## src/rtl/delay_arb_pkg.sv

```systemverilog
// Shared types and helpers for the delay arbiter: FSM state encoding,
// ID width helper and round-robin index / one-hot functions.
package delay_arb_pkg;

  typedef enum logic {
    ST_IDLE = 1'b0,
    ST_RUN  = 1'b1
  } state_t;

  // Widest requester vector the one-hot helper can produce.
  localparam int MAX_REQ = 32;

  // Width of an index into n requesters; never narrower than one bit.
  function automatic int id_width(input int n);
    return (n <= 2) ? 1 : $clog2(n);
  endfunction

  // Next index in round-robin order, wrapping at n.
  function automatic int unsigned rr_next(input int unsigned idx, input int unsigned n);
    return (idx + 1 >= n) ? 0 : idx + 1;
  endfunction

  function automatic logic [MAX_REQ-1:0] to_onehot(input int unsigned idx);
    return MAX_REQ'(1) << idx;
  endfunction

endpackage

```

## src/rtl/rr_arbiter.sv

```systemverilog
// Combinational round-robin picker: first set request strictly after the
// pointer, wrapping around; the pointer itself is considered last.
module rr_arbiter
  import delay_arb_pkg::*;
#(
  parameter int NUM_REQ = 4,
  parameter int ID_W    = 2
) (
  input  logic [NUM_REQ-1:0] req,
  input  logic [ID_W-1:0]    pointer,
  output logic [NUM_REQ-1:0] winner_oh,
  output logic [ID_W-1:0]    winner_idx,
  output logic               valid
);

  always_comb begin
    int unsigned idx;
    // NOTE: every output gets a default before the search so no path through
    // this block leaves a value unassigned, which would infer a latch.
    winner_oh  = '0;
    winner_idx = '0;
    valid      = 1'b0;
    idx        = int'(pointer);
    for (int i = 0; i < NUM_REQ; i++) begin
      idx = rr_next(idx, NUM_REQ);
      if (!valid && req[ID_W'(idx)]) begin
        valid      = 1'b1;
        winner_idx = ID_W'(idx);
        winner_oh  = NUM_REQ'(to_onehot(idx));
      end
    end
  end

endmodule

```

## src/rtl/delay_arbiter.sv

```systemverilog
// One programmable delay counter shared round-robin among NUM_REQ requesters.
// Optional `pause` input when DELAY_ARB_PAUSE_EN is defined.
module delay_arbiter
  import delay_arb_pkg::*;
#(
  parameter  int NUM_REQ  = 4,
  parameter  int CNT_BITS = 8,
  localparam int ID_W     = id_width(NUM_REQ)
) (
  input  logic                         clk,
  input  logic                         rst_n,
`ifdef DELAY_ARB_PAUSE_EN
  input  logic                         pause,
`endif
  input  logic [NUM_REQ-1:0]           req,
  input  logic [NUM_REQ*CNT_BITS-1:0]  req_len,
  output logic [NUM_REQ-1:0]           grant,
  output logic [ID_W-1:0]              active_id,
  output logic [CNT_BITS-1:0]          count,
  output logic                         busy,
  output logic [NUM_REQ-1:0]           done
);

  state_t              state;
  logic [ID_W-1:0]     ptr;
  logic [CNT_BITS-1:0] len_q;

  logic [NUM_REQ-1:0]  win_oh;
  logic [ID_W-1:0]     win_idx;
  logic                win_valid;
  logic [CNT_BITS-1:0] win_len;
  logic                hold;

  rr_arbiter #(
    .NUM_REQ (NUM_REQ),
    .ID_W    (ID_W)
  ) u_rr (
    .req        (req),
    .pointer    (ptr),
    .winner_oh  (win_oh),
    .winner_idx (win_idx),
    .valid      (win_valid)
  );

  assign win_len = req_len[win_idx*CNT_BITS +: CNT_BITS];

`ifdef DELAY_ARB_PAUSE_EN
  assign hold = pause;
`else
  assign hold = 1'b0;
`endif

  // NOTE: all state below uses non-blocking assignments so every register
  // samples pre-edge values, independent of statement order.
  always_ff @(posedge clk or negedge rst_n) begin
    if (!rst_n) begin
      state     <= ST_IDLE;
      ptr       <= ID_W'(NUM_REQ - 1);
      len_q     <= '0;
      grant     <= '0;
      active_id <= '0;
      count     <= '0;
      busy      <= 1'b0;
      done      <= '0;
    end else begin
      done <= '0;
      case (state)
        ST_IDLE: begin
          if (win_valid) begin
            len_q     <= win_len;
            grant     <= win_oh;
            active_id <= win_idx;
            count     <= '0;
            busy      <= 1'b1;
            ptr       <= win_idx;
            state     <= ST_RUN;
          end
        end
        ST_RUN: begin
          // Abort has priority over both pause and completion.
          if (!req[active_id]) begin
            grant     <= '0;
            active_id <= '0;
            count     <= '0;
            busy      <= 1'b0;
            state     <= ST_IDLE;
          end else if (hold) begin
            count <= count;
          end else if (count == len_q) begin
            done      <= grant;
            grant     <= '0;
            active_id <= '0;
            count     <= '0;
            busy      <= 1'b0;
            state     <= ST_IDLE;
          end else begin
            count <= count + 1'b1;
          end
        end
        default: state <= ST_IDLE;
      endcase
    end
  end

endmodule
```

## config.mk

```make
export PLATFORM = asap7
export DESIGN_NAME = delay_arbiter
export DESIGN_NICKNAME = d
export VERILOG_FILES = /design/src/rtl/delay_arb_pkg.sv /design/src/rtl/rr_arbiter.sv /design/src/rtl/delay_arbiter.sv
export SDC_FILE = /design/constraint.sdc
export NUM_CORES = 1
export LEC_CHECK = 0
export ABC_AREA = 1
export BUFFER_PORTS_ARGS = -buffer_cell BUFx2_ASAP7_75t_R
export CORE_ASPECT_RATIO = 0.7
export CORE_MARGIN = 2.5
export CORE_UTILIZATION = 51
export CORNER = TC
export DETAILED_ROUTE_END_ITERATION = 12
export PLACE_DENSITY_LB_ADDON = 0.2
export SLEW_MARGIN = 30
export SYNTH_ARGS = -nofsm -noshare
export SYNTH_HDL_FRONTEND = slang
export SYNTH_SLANG_ARGS = --single-unit
```

## constraint.sdc

```tcl
# times in ps, capacitances in fF
create_clock -name clk -period 310 [get_ports clk]
set_input_delay 15.5 -clock clk [delete_from_list [all_inputs] [get_ports clk]]
set_output_delay 15.5 -clock clk [all_outputs]
set_load 1 [all_outputs]
```

==> results_dict.tcl, run 1 <==
set metrics [dict create \
    outcome "complete, but fails checks" \
    violations "setup timing" \
    synth-xor-area-share_pct 4.64 \
    synth_comb_area_leader "simple AND/OR/NAND/NOR gates" \
    p_per_area_mw_per_mm2 25700 \
    coreArea_um2 72.0 \
    rr_worst_depth 11 \
    fin_ws_ps -32.8 \
    grt_pass1_vias 2821 \
    ant_nets 0 \
    clock_skew_ps 4.91 \
    clk_path_buf_depth 2 \
    ys_seq_area_share_pct 29.9 \
    gp_congestion 0.554 \
    relSlewSlack_pct 56.2 \
    static-leakage-power_uw 0.0395 \
    ys.flop_type "DFFASRHQNx1" \
    rows 26 \
    cts.clk_slew.worst_paths_ps 29 \
    synth_area_um2 38.0 \
    synth-adder-area-share_pct 0 \
    required_ps 343 \
    ios 57 \
    worstSetupEndpoint "len_q[1]" \
    postSynthAreaPerCell_um2 0.130 \
    reg2reg_to "len_q[1]" \
    dieArea_um2 187 \
    first_pass_iters 3 \
    yosys_warnings 1 \
    syn_inst 292 \
    finalNetCount 476 \
    placed_cell_area_um2 48.3 \
    worstHoldPathType "input pin to flop" \
    io_buffers 56 \
    total_power_uw 1330 \
    async_flop_share_pct 100 \
    routed_wl_um 895 \
    finalCriticalPeriod_ps 343 \
    die_y_um 12.2 \
    synthSimpleGateAreaFrac_pct 34.5 \
    grt_pass1_wl_um 1420 \
    hpwlAfterDp_um 745 \
    drive_gt1_share_pct 42.5 \
    period_share_pct 111 \
    peakVddDrop_uv 11400 \
    grt_use_total_pct 5.88 \
    slew_violations 0 \
    startpoint "ptr[0]" \
    synth_top_area_cell "DFFASRHQNx1" \
    cp_max_fo 8 \
    critPathKind "flop to flop" \
    clock_latency_ps 51 \
    synth_top_area_share_pct 29.9 \
    cts-root-buf "BUFx2" \
    vias_per_cell 6.20 \
    start_util_pct 52.8 \
    wire_per_inst_um 1.83 \
    ys_top_cells_by_count "INVx1, NAND2x1, DFFASRHQNx1" \
    worstMarginPinSlew_ps 140 \
    cts_tree "done" \
    numClockSinks 30 \
    fill_cells 385 \
    worstPathArrival_ps 375 \
    reg2reg_slack_ps -33 \
    setup_viol 24 \
    grt_max_degree 31 \
    hold_viol 0 \
    numCtsBuffers 5 \
    synth_area_leaders "DFFASRHQNx1, NAND3x1, NAND2x1" \
    rr_startpoint "ptr[0]" \
    syn2layout_area_growth_pct 35.9 \
    postLayoutCellArea_um2 51.6 \
    critPathLaunchType "flop" \
    ys_seq_elements 30 \
    synth.most_common_cell "INVx1" \
    antenna_cells 0 \
    max_freq_mhz 2920 \
    die_w_um 15.3 \
    regArea_um2 11.4 \
    maxCapViolations 0 \
    cp-end-kind "flop" \
    first_iter_violations 28 \
    synth-compound-area-share_pct 21.1 \
    rsz0062_at_grt "true" \
    vias 3039 \
    grt-ovfl-total 0 \
    multiInputGateArea_um2 23.8 \
    ys_types 34 \
    htree_levels 2 \
    drc 0 \
]
==> state kept, by name, indices dropped and copies added, names as in the netlist <==
| register | cells |
|---|---|
| done | 4 |
| len_q | 8 |
| state | 1 |
| active_id | 2 |
| ptr | 2 |
| count | 8 |
| grant | 4 |
| busy | 1 |
==> through the flow <==
step	hold slack (ps)	utilization (%)	cells	worst slack [ps]	TNS, ps
2_1_floorplan	-11.2	-	321	-38.6	-404
3_3_place_gp	44.0	67.1	463	-30.1	-441
3_5_place_dp	44.2	67.1	463	-34.8	-596
4_1_cts	0.0842	71.5	488	-31.7	-535
5_1_grt	1.16	71.7	490	-44.2	-813
6_report	0.235	71.7	490	-32.8	-576
==> worst max-delay path, stage by stage (launching register included) <==
cell	delay (ps)
DFFASRHQNx1	64
BUFx6f	27
BUFx6f	22
XOR2x2	34
NOR2x1	14
NOR2x1	20
NAND3x2	31
OAI21x1	28
NOR3x1	25
BUFx3	28
NAND3x1	16
NAND2x2	12
==> timing repair <==
action | in CTS | in global routing
setup endpoints to repair | 24 | 24
gates cloned | 3 | 0
hold buffers | 5 | 1
hold endpoints to repair | 29 | 3
setup buffers | 10 | 1
gates resized for setup | 24 | 0
pin swaps | 14 | 4
==> per-layer routing <==
layer / wire length (um) / GRT usage (%)
M2: 353 / 14.4
M6: 0 / 0
M7: 0 / 0
M4: 137 / 3.06
M3: 360 / 9.60
M5: 43 / 1.88
==> cell usage in the layout (no fill, tap or decap), drive strengths merged, types with 4 or more instances in the layout <==
cell type  netlist  layout
AND2             8       8
AND3            12      12
AO21            19      19
AOI21           18      18
BUF              9     125
DFFASRHQN       30      30
INV             50      51
NAND2           41      41
NAND3           25      25
NOR2            24      24
OA21             4       4
OAI21           24      24
OR3              4       4
TIEHI            1      30
XNOR2            9       9
==> worst min-delay path by stage <==
stage                      startpoint  endpoint  slack [ps]  cells after the start
after floorplan                 rst_n    ptr[0]         -11                      0
after global placement          rst_n  count[6]          44                      1
after detailed placement        rst_n  count[5]          44                      1
after CTS                       rst_n  count[3]        0.08                      2
after global routing      req_len[23]  len_q[7]           1                      5
final                     req_len[22]  len_q[6]         0.2                      5
==> where the power goes <==
part / switching [uW] / internal (uW) / leakage [uW]
Clock: 39.2 / 28.5 / 0.000657
Sequential: 30.3 / 148 / 0.00477
Combinational: 588 / 491 / 0.0341
Total: 658 / 668 / 0.0395
==> logic make-up (layout without fill, tap and decap cells) <==
logic type,after synthesis,in the layout
AND/OR/NAND/NOR,119,119
AO/OA/AOI/OAI,72,72
buffers and inverters,59,176
other,1,30
XOR/XNOR,11,11
flip-flops,30,30
==> cell type report <==
| cell class | instances | area share, % |
|---|---|---|
| well taps | 52 | 2.94 |
| clock buffers | 6 | 1.04 |
| inverters | 50 | 4.77 |
| flip-flops and latches | 30 | 22.0 |
| multi-input cells | 202 | 46.1 |
| repair buffers | 119 | 20.4 |
| clock inverters | 1 | 0.141 |
| tie cells | 30 | 2.54 |
(Power assumes the default switching activity.)
==> run 2: changes to the inputs <==
--- a/config.mk
+++ b/config.mk
@@ -5,11 +5,10 @@
 export SDC_FILE = /design/constraint.sdc
 export NUM_CORES = 1
 export LEC_CHECK = 0
-export ABC_AREA = 1
 export BUFFER_PORTS_ARGS = -buffer_cell BUFx2_ASAP7_75t_R
 export CORE_ASPECT_RATIO = 0.7
 export CORE_MARGIN = 2.5
-export CORE_UTILIZATION = 51
+export CORE_UTILIZATION = 49
 export CORNER = TC
 export DETAILED_ROUTE_END_ITERATION = 12
 export PLACE_DENSITY_LB_ADDON = 0.2
==> run 2 against run 1 <==
Net effect: the flow now finishes without violations; sequential power decreased by 3%; non-clock buffer count decreased by 51; sequential share of layout area increased by 8.8 points; first-iteration DRC count increased by 130%; fmax increased by 17%; synthesized area decreased by 23%; largest cell class unchanged; sequential cell count unchanged; hold slack improved by 6.5 ps; largest power group unchanged; global-route usage decreased by 0.97 points; register-to-register slack improved by 50 ps; final area decreased by 29%; setup slack improved by 50 ps.
==> results_dict.tcl, run 2 <==
set metrics [dict create \
    holdPathStages 3 \
    postSynthAreaPerCell_um2 0.134 \
    grt_pass1_vias 2034 \
    instances_no_fill 361 \
    static-leakage-power_uw 0.0266 \
    synth_area_um2 29.4 \
    die_y_um 11.5 \
    hold_path_end "len_q[0]" \
    cts_setup_buffers 0 \
    worstMarginPinSlew_ps 122 \
    io_buffers 56 \
    cts_resized 0 \
    coreArea_um2 57.0 \
    ios 57 \
    reg_top3 "count (8), len_q (8)" \
    synth_area_leaders "DFFASRHQNx1, AO21x1, AND3x1" \
    hpwlAfterDp_um 559 \
    wire_per_inst_um 1.88 \
    wl_m4_um 100 \
    peakVddDrop_uv 6320 \
    drive_gt1_share_pct 42.2 \
    die_w_um 14.3 \
    first_iter_violations 65 \
    required_ps 343 \
    place_inst 349 \
    outcome "complete, no violations" \
    rr_worst_depth 6 \
    reg2reg_slack_ps 17 \
    clock_latency_ps 50 \
    cp-end-kind "flop" \
    syn_inst 219 \
    cts_tree "done" \
    critPathLaunchType "flop" \
    routed_wl_um 677 \
    start_util_pct 51.6 \
    wl_m2_um 279 \
    gp_congestion 0.515 \
    worstPathArrival_ps 326 \
    synth_top_area_share_pct 38.6 \
    clk_path_buf_depth 2 \
    maxCapViolations 0 \
    finalCriticalPeriod_ps 293 \
    worstHoldPathType "input pin to flop" \
    rr_startpoint "count[2]" \
    numClockSinks 30 \
    ys.flop_type "DFFASRHQNx1" \
    cts-root-buf "BUFx2" \
    first_pass_iters 3 \
    synth.most_common_cell "INVx1" \
    setup_viol 0 \
    period_share_pct 94.5 \
    vias 2301 \
    grt_pass1_wl_um 1060 \
    reg2reg_to "grant[3]" \
    rows 23 \
    rsz0062_at_grt "false" \
    final_cell_mix "BUFx2, INVx1, DFFASRHQNx1, TIEHIx1, AO21x1" \
    relSlewSlack_pct 61.9 \
    final_common_cell "BUFx2" \
    critPathKind "flop to flop" \
    synth_top_area_cell "DFFASRHQNx1" \
    hold_viol 0 \
    max_freq_mhz 3410 \
    wl_m3_um 269 \
    ys_types 39 \
    antenna_cells 0 \
    ys_seq_area_share_pct 38.6 \
    grt_max_degree 28 \
    yosys_warnings 1 \
    numCtsBuffers 5 \
    dieArea_um2 164 \
    drc 0 \
    ant_nets 0 \
    fin_setup_tns_ps 0 \
    slew_violations 0 \
    ys_seq_elements 30 \
    clock_skew_ps 4.87 \
    ys_top_cells_by_count "INVx1, DFFASRHQNx1, AO21x1" \
    min-delay-start "req_len[24]" \
    finalNetCount 352 \
    cts.clk_slew.worst_paths_ps 29 \
    grt-ovfl-total 0 \
    cp_max_fo 9 \
    vias_per_cell 6.37 \
    p_per_area_mw_per_mm2 15700 \
    htree_levels 2 \
    async_flop_share_pct 100 \
    grt_use_total_pct 4.91 \
    syn2layout_area_growth_pct 25.3 \
]
==> run 2: stage by stage <==
stage	total power [uW]	setup slack [ps]	util (%)	hold WS, ps	area (um2)
floorplan	448	32.8	-	-11.2	30.7
global placement	499	23.6	62.7	42.2	35.8
detailed placement	502	20.4	62.7	41.8	35.8
CTS	583	16.8	64.6	0.0439	36.8
global route	604	8.34	64.7	4.92	36.9
finish	580	17.1	64.7	6.77	36.9
==> run 2: cells by family (layout without fill, tap and decap cells) <==
| family | Yosys count | in the layout | synth area share, % |
|---|---|---|---|
| compound gates | 72 | 72 | 26.9 |
| xor+xnor | 10 | 10 | 5.55 |
| buf+inv | 45 | 112 | 9.31 |
| flops | 30 | 30 | 38.6 |
| other cells | 1 | 30 | 0.149 |
| simple gates | 61 | 61 | 19.5 |
==> run 2: layout make-up <==
class	count	area [um2]
Sequential cell	30	11.4
Multi-Input combinational cell	143	15.3
Clock buffer	8	0.816
Timing Repair Buffer	68	5.07
Fill cell	356	20.1
Tap cell	46	1.34
Inverter	36	1.68
Tie cell	30	1.31
==> run 2: how the worst max path moves through the flow <==
stage / start / endpoint / slack, ps / cells past startpoint
finish: count[2] / grant[3] / 17 / 6
detailed placement: count[2] / grant[3] / 20 / 6
global route: count[2] / grant[3] / 8 / 6
global placement: count[2] / grant[1] / 24 / 6
CTS: count[2] / grant[3] / 17 / 6
floorplan: ptr[1] / len_q[1] / 33 / 7
==> run 2: report_power, final <==
| group | internal, uW | switching (uW) |
|---|---|---|
| clock | 43.7 | 38.1 |
| combinational | 169 | 155 |
| sequential | 143 | 30.7 |
| total | 356 | 224 |
==> run 2: critical path, cell delays in order (launching register included) <==
cell,delay [ps]
DFFASRHQNx1,82
XNOR2x2,44
AND4x1,19
AND2x4,22
OR2x2,39
NAND2x2,32
AO32x2,36
==> run 2: what timing repair did <==
item | in CTS | in global routing
setup endpoints to repair | 0 | 0
hold endpoints to repair | 28 | 1
hold buffers | 3 | 1
==> run 2: layer usage <==
layer	vias up	part of all wire (%)	global-route usage (%)
M3	146	40	7.99
M5	0	4.3	1.75
M1	916	-	-
M2	1204	41	10.9
M4	35	15	3.57
M7	-	0	0
M6	0	0	0
==> run 3: changes to the inputs <==
--- a/config.mk
+++ b/config.mk
@@ -15,4 +15,6 @@
 export SLEW_MARGIN = 30
 export SYNTH_ARGS = -nofsm -noshare
 export SYNTH_HDL_FRONTEND = slang
+export SYNTH_HIERARCHICAL = 1
+export SYNTH_MINIMUM_KEEP_SIZE = 0
 export SYNTH_SLANG_ARGS = --single-unit
==> run 3 against run 2 <==
Net effect: wire length down 1.2%; core utilization is 0.49 points higher; cell count up 2.2%; via count decreased by 1.3%; first-iteration DRC count is 57% higher; sequential share of layout area is essentially flat; die area down 1.2%; clock power increased by 5.0%; largest cell class unchanged; count of clock-buffer cells in the layout is 1 lower; sequential power is 2% higher; synthesized cell count grew 2.3%; sequential cell count did not move.
==> results_dict.tcl, run 3 <==
set metrics [dict create \
    postLayoutCellArea_um2 36.9 \
    synth_area_leaders "DFFASRHQNx1, OA211x2, NAND2x1" \
    hpwlAfterDp_um 537 \
    ys_seq_area_share_pct 39.4 \
    final_cell_mix "BUFx2, INVx1, DFFASRHQNx1, TIEHIx1, NAND2x1" \
    rsz0062_at_grt "true" \
    rr_startpoint "ptr[0]" \
    numCtsBuffers 5 \
    dieArea_um2 162 \
    htree_levels 2 \
    antenna_cells 0 \
    synth_area_um2 28.8 \
    synth_comb_area_leader "compound AO/OA/AOI/OAI gates" \
    total_power_uw 594 \
    grt_max_degree 20 \
    outcome "complete, no violations" \
    maxCapViolations 0 \
    worstHoldPathType "input pin to async pin" \
    synth_top_area_cell "DFFASRHQNx1" \
    final_common_cell "BUFx2" \
    cts_tree "done" \
    ys.flop_type "DFFASRHQNx1" \
    syn_inst 224 \
    routed_wl_um 669 \
    ys_types 28 \
    relSlewSlack_pct 70.6 \
    peakVddDrop_uv 7420 \
    finalNetCount 360 \
    hold_viol 0 \
    static-leakage-power_uw 0.0256 \
    synthSimpleGateAreaFrac_pct 21.8 \
    synth.most_common_cell "INVx1" \
    cp_max_fo 10 \
    startpoint "ptr[0]" \
    ys_top_cells_by_count "INVx1, DFFASRHQNx1, NAND2x1" \
    wire_per_inst_um 1.81 \
    coreArea_um2 56.7 \
    synth-compound-area-share_pct 23.5 \
    critPathLaunchType "flop" \
    grt-ovfl-total 0 \
    ios 57 \
    reg_top3 "count (8), len_q (8)" \
    syn2layout_area_growth_pct 28.1 \
    finalCriticalPeriod_ps 303 \
    async_flop_share_pct 100 \
    numClockSinks 30 \
    clock_skew_ps 5.57 \
    p_per_area_mw_per_mm2 16100 \
    clock_latency_ps 51 \
    first_iter_violations 102 \
    postSynthAreaPerCell_um2 0.129 \
    worstPathArrival_ps 334 \
    rows 23 \
    gp_congestion 0.542 \
    required_ps 341 \
    vias_per_cell 6.15 \
    yosys_warnings 33 \
    grt_use_total_pct 5.01 \
    vias 2271 \
    grt_pass1_vias 2067 \
    worstSetupEndpoint "len_q[7]" \
    first_pass_iters 3 \
    period_share_pct 97.7 \
    cp-end-kind "flop" \
    placed_cell_area_um2 35.5 \
    io_buffers 56 \
    synth_top_area_share_pct 39.4 \
    max_freq_mhz 3300 \
    worstMarginPinSlew_ps 94.2 \
    grt_pass1_wl_um 1050 \
    start_util_pct 50.9 \
    cts-root-buf "BUFx2" \
    reg2reg_to "len_q[7]" \
    ant_nets 0 \
    synth-adder-area-share_pct 0 \
    drive_gt1_share_pct 39.9 \
    critPathKind "flop to flop" \
    reg2reg_slack_ps 7 \
    rr_worst_depth 9 \
    die_w_um 14.2 \
    setup_viol 0 \
    cts.clk_slew.worst_paths_ps 31 \
    slew_violations 0 \
    ys_seq_elements 30 \
    fill_cells 336 \
    clk_path_buf_depth 2 \
    fin_setup_tns_ps 0 \
    die_y_um 11.4 \
    drc 0 \
    synth-xor-area-share_pct 5.01 \
]
## run 3: worst min-delay path by stage
stage | endpoint | slack (ps) | depth (start not counted)
after floorplan | ptr[0] | -11 | 0
after global placement | done[3] | 43 | 1
after detailed placement | done[3] | 44 | 1
after CTS | len_q[2] | 12 | 5
after global routing | len_q[2] | 10 | 5
final | state | 12 | 4
## run 3: through the flow
stage	util [%]	std cells	hold slack, ps	setup WS, ps
floorplan	-	253	-11.2	0.286
global placement	62.7	355	43.5	13.6
detailed placement	62.7	355	43.5	6.43
CTS	64.7	367	11.6	5.97
global route	65.2	369	10.1	-4.13
finish	65.2	369	12.3	7.10
## run 3: timing repair
action	4_1_cts	5_1_grt
hold buffers	4	0
setup buffers	0	1
endpoints found under the setup margin	0	5
hold endpoints to repair	28	0
resized for setup	0	4
## run 3: area by class of cell
cell class / instances / area (um2) / share of cell area (%)
multi-input cells: 139 / 14.5 / 39.3
flip-flops and latches: 30 / 11.4 / 30.8
repair buffers: 72 / 5.57 / 15.1
inverters: 44 / 1.98 / 5.37
well taps: 46 / 1.34 / 3.63
tie cells: 30 / 1.31 / 3.55
clock buffers: 7 / 0.773 / 2.09
clock inverters: 1 / 0.0729 / 0.197
## run 3: per-layer routing
metal / global-route usage, % / vias up / wire, um
M4: 4.09 / 28 / 111
M6: 0 / 0 / 0
M1: - / 918 / -
M3: 7.59 / 134 / 256
M2: 11.5 / 1191 / 272
M7: 0 / - / 0
M5: 1.94 / 0 / 29
## run 3: critical path: stages, from the launching register on
cell,delay [ps]
DFFASRHQNx1,66
INVx2,15
INVx2,10
AO22x1,26
AO32x1,30
AO21x2,34
BUFx6f,24
OA211x2,32
OR3x1,34
OAI21x1,10
## run 3: cells by family after synthesis
| kind of cell | Yosys count |
|---|---|
| and+or+nand+nor | 70 |
| buffers and inverters | 54 |
| AOI/OAI and AO/OA | 60 |
| DFF | 30 |
| other | 1 |
| xor gates and xnor gates | 9 |
## run 3: report_power, final
part	total (uW)	switching [uW]	internal, uW	leakage, uW
sequential	178	34.3	144	0.00472
clock	85.9	41.4	44.6	0.00103
combinational	330	155	175	0.0199
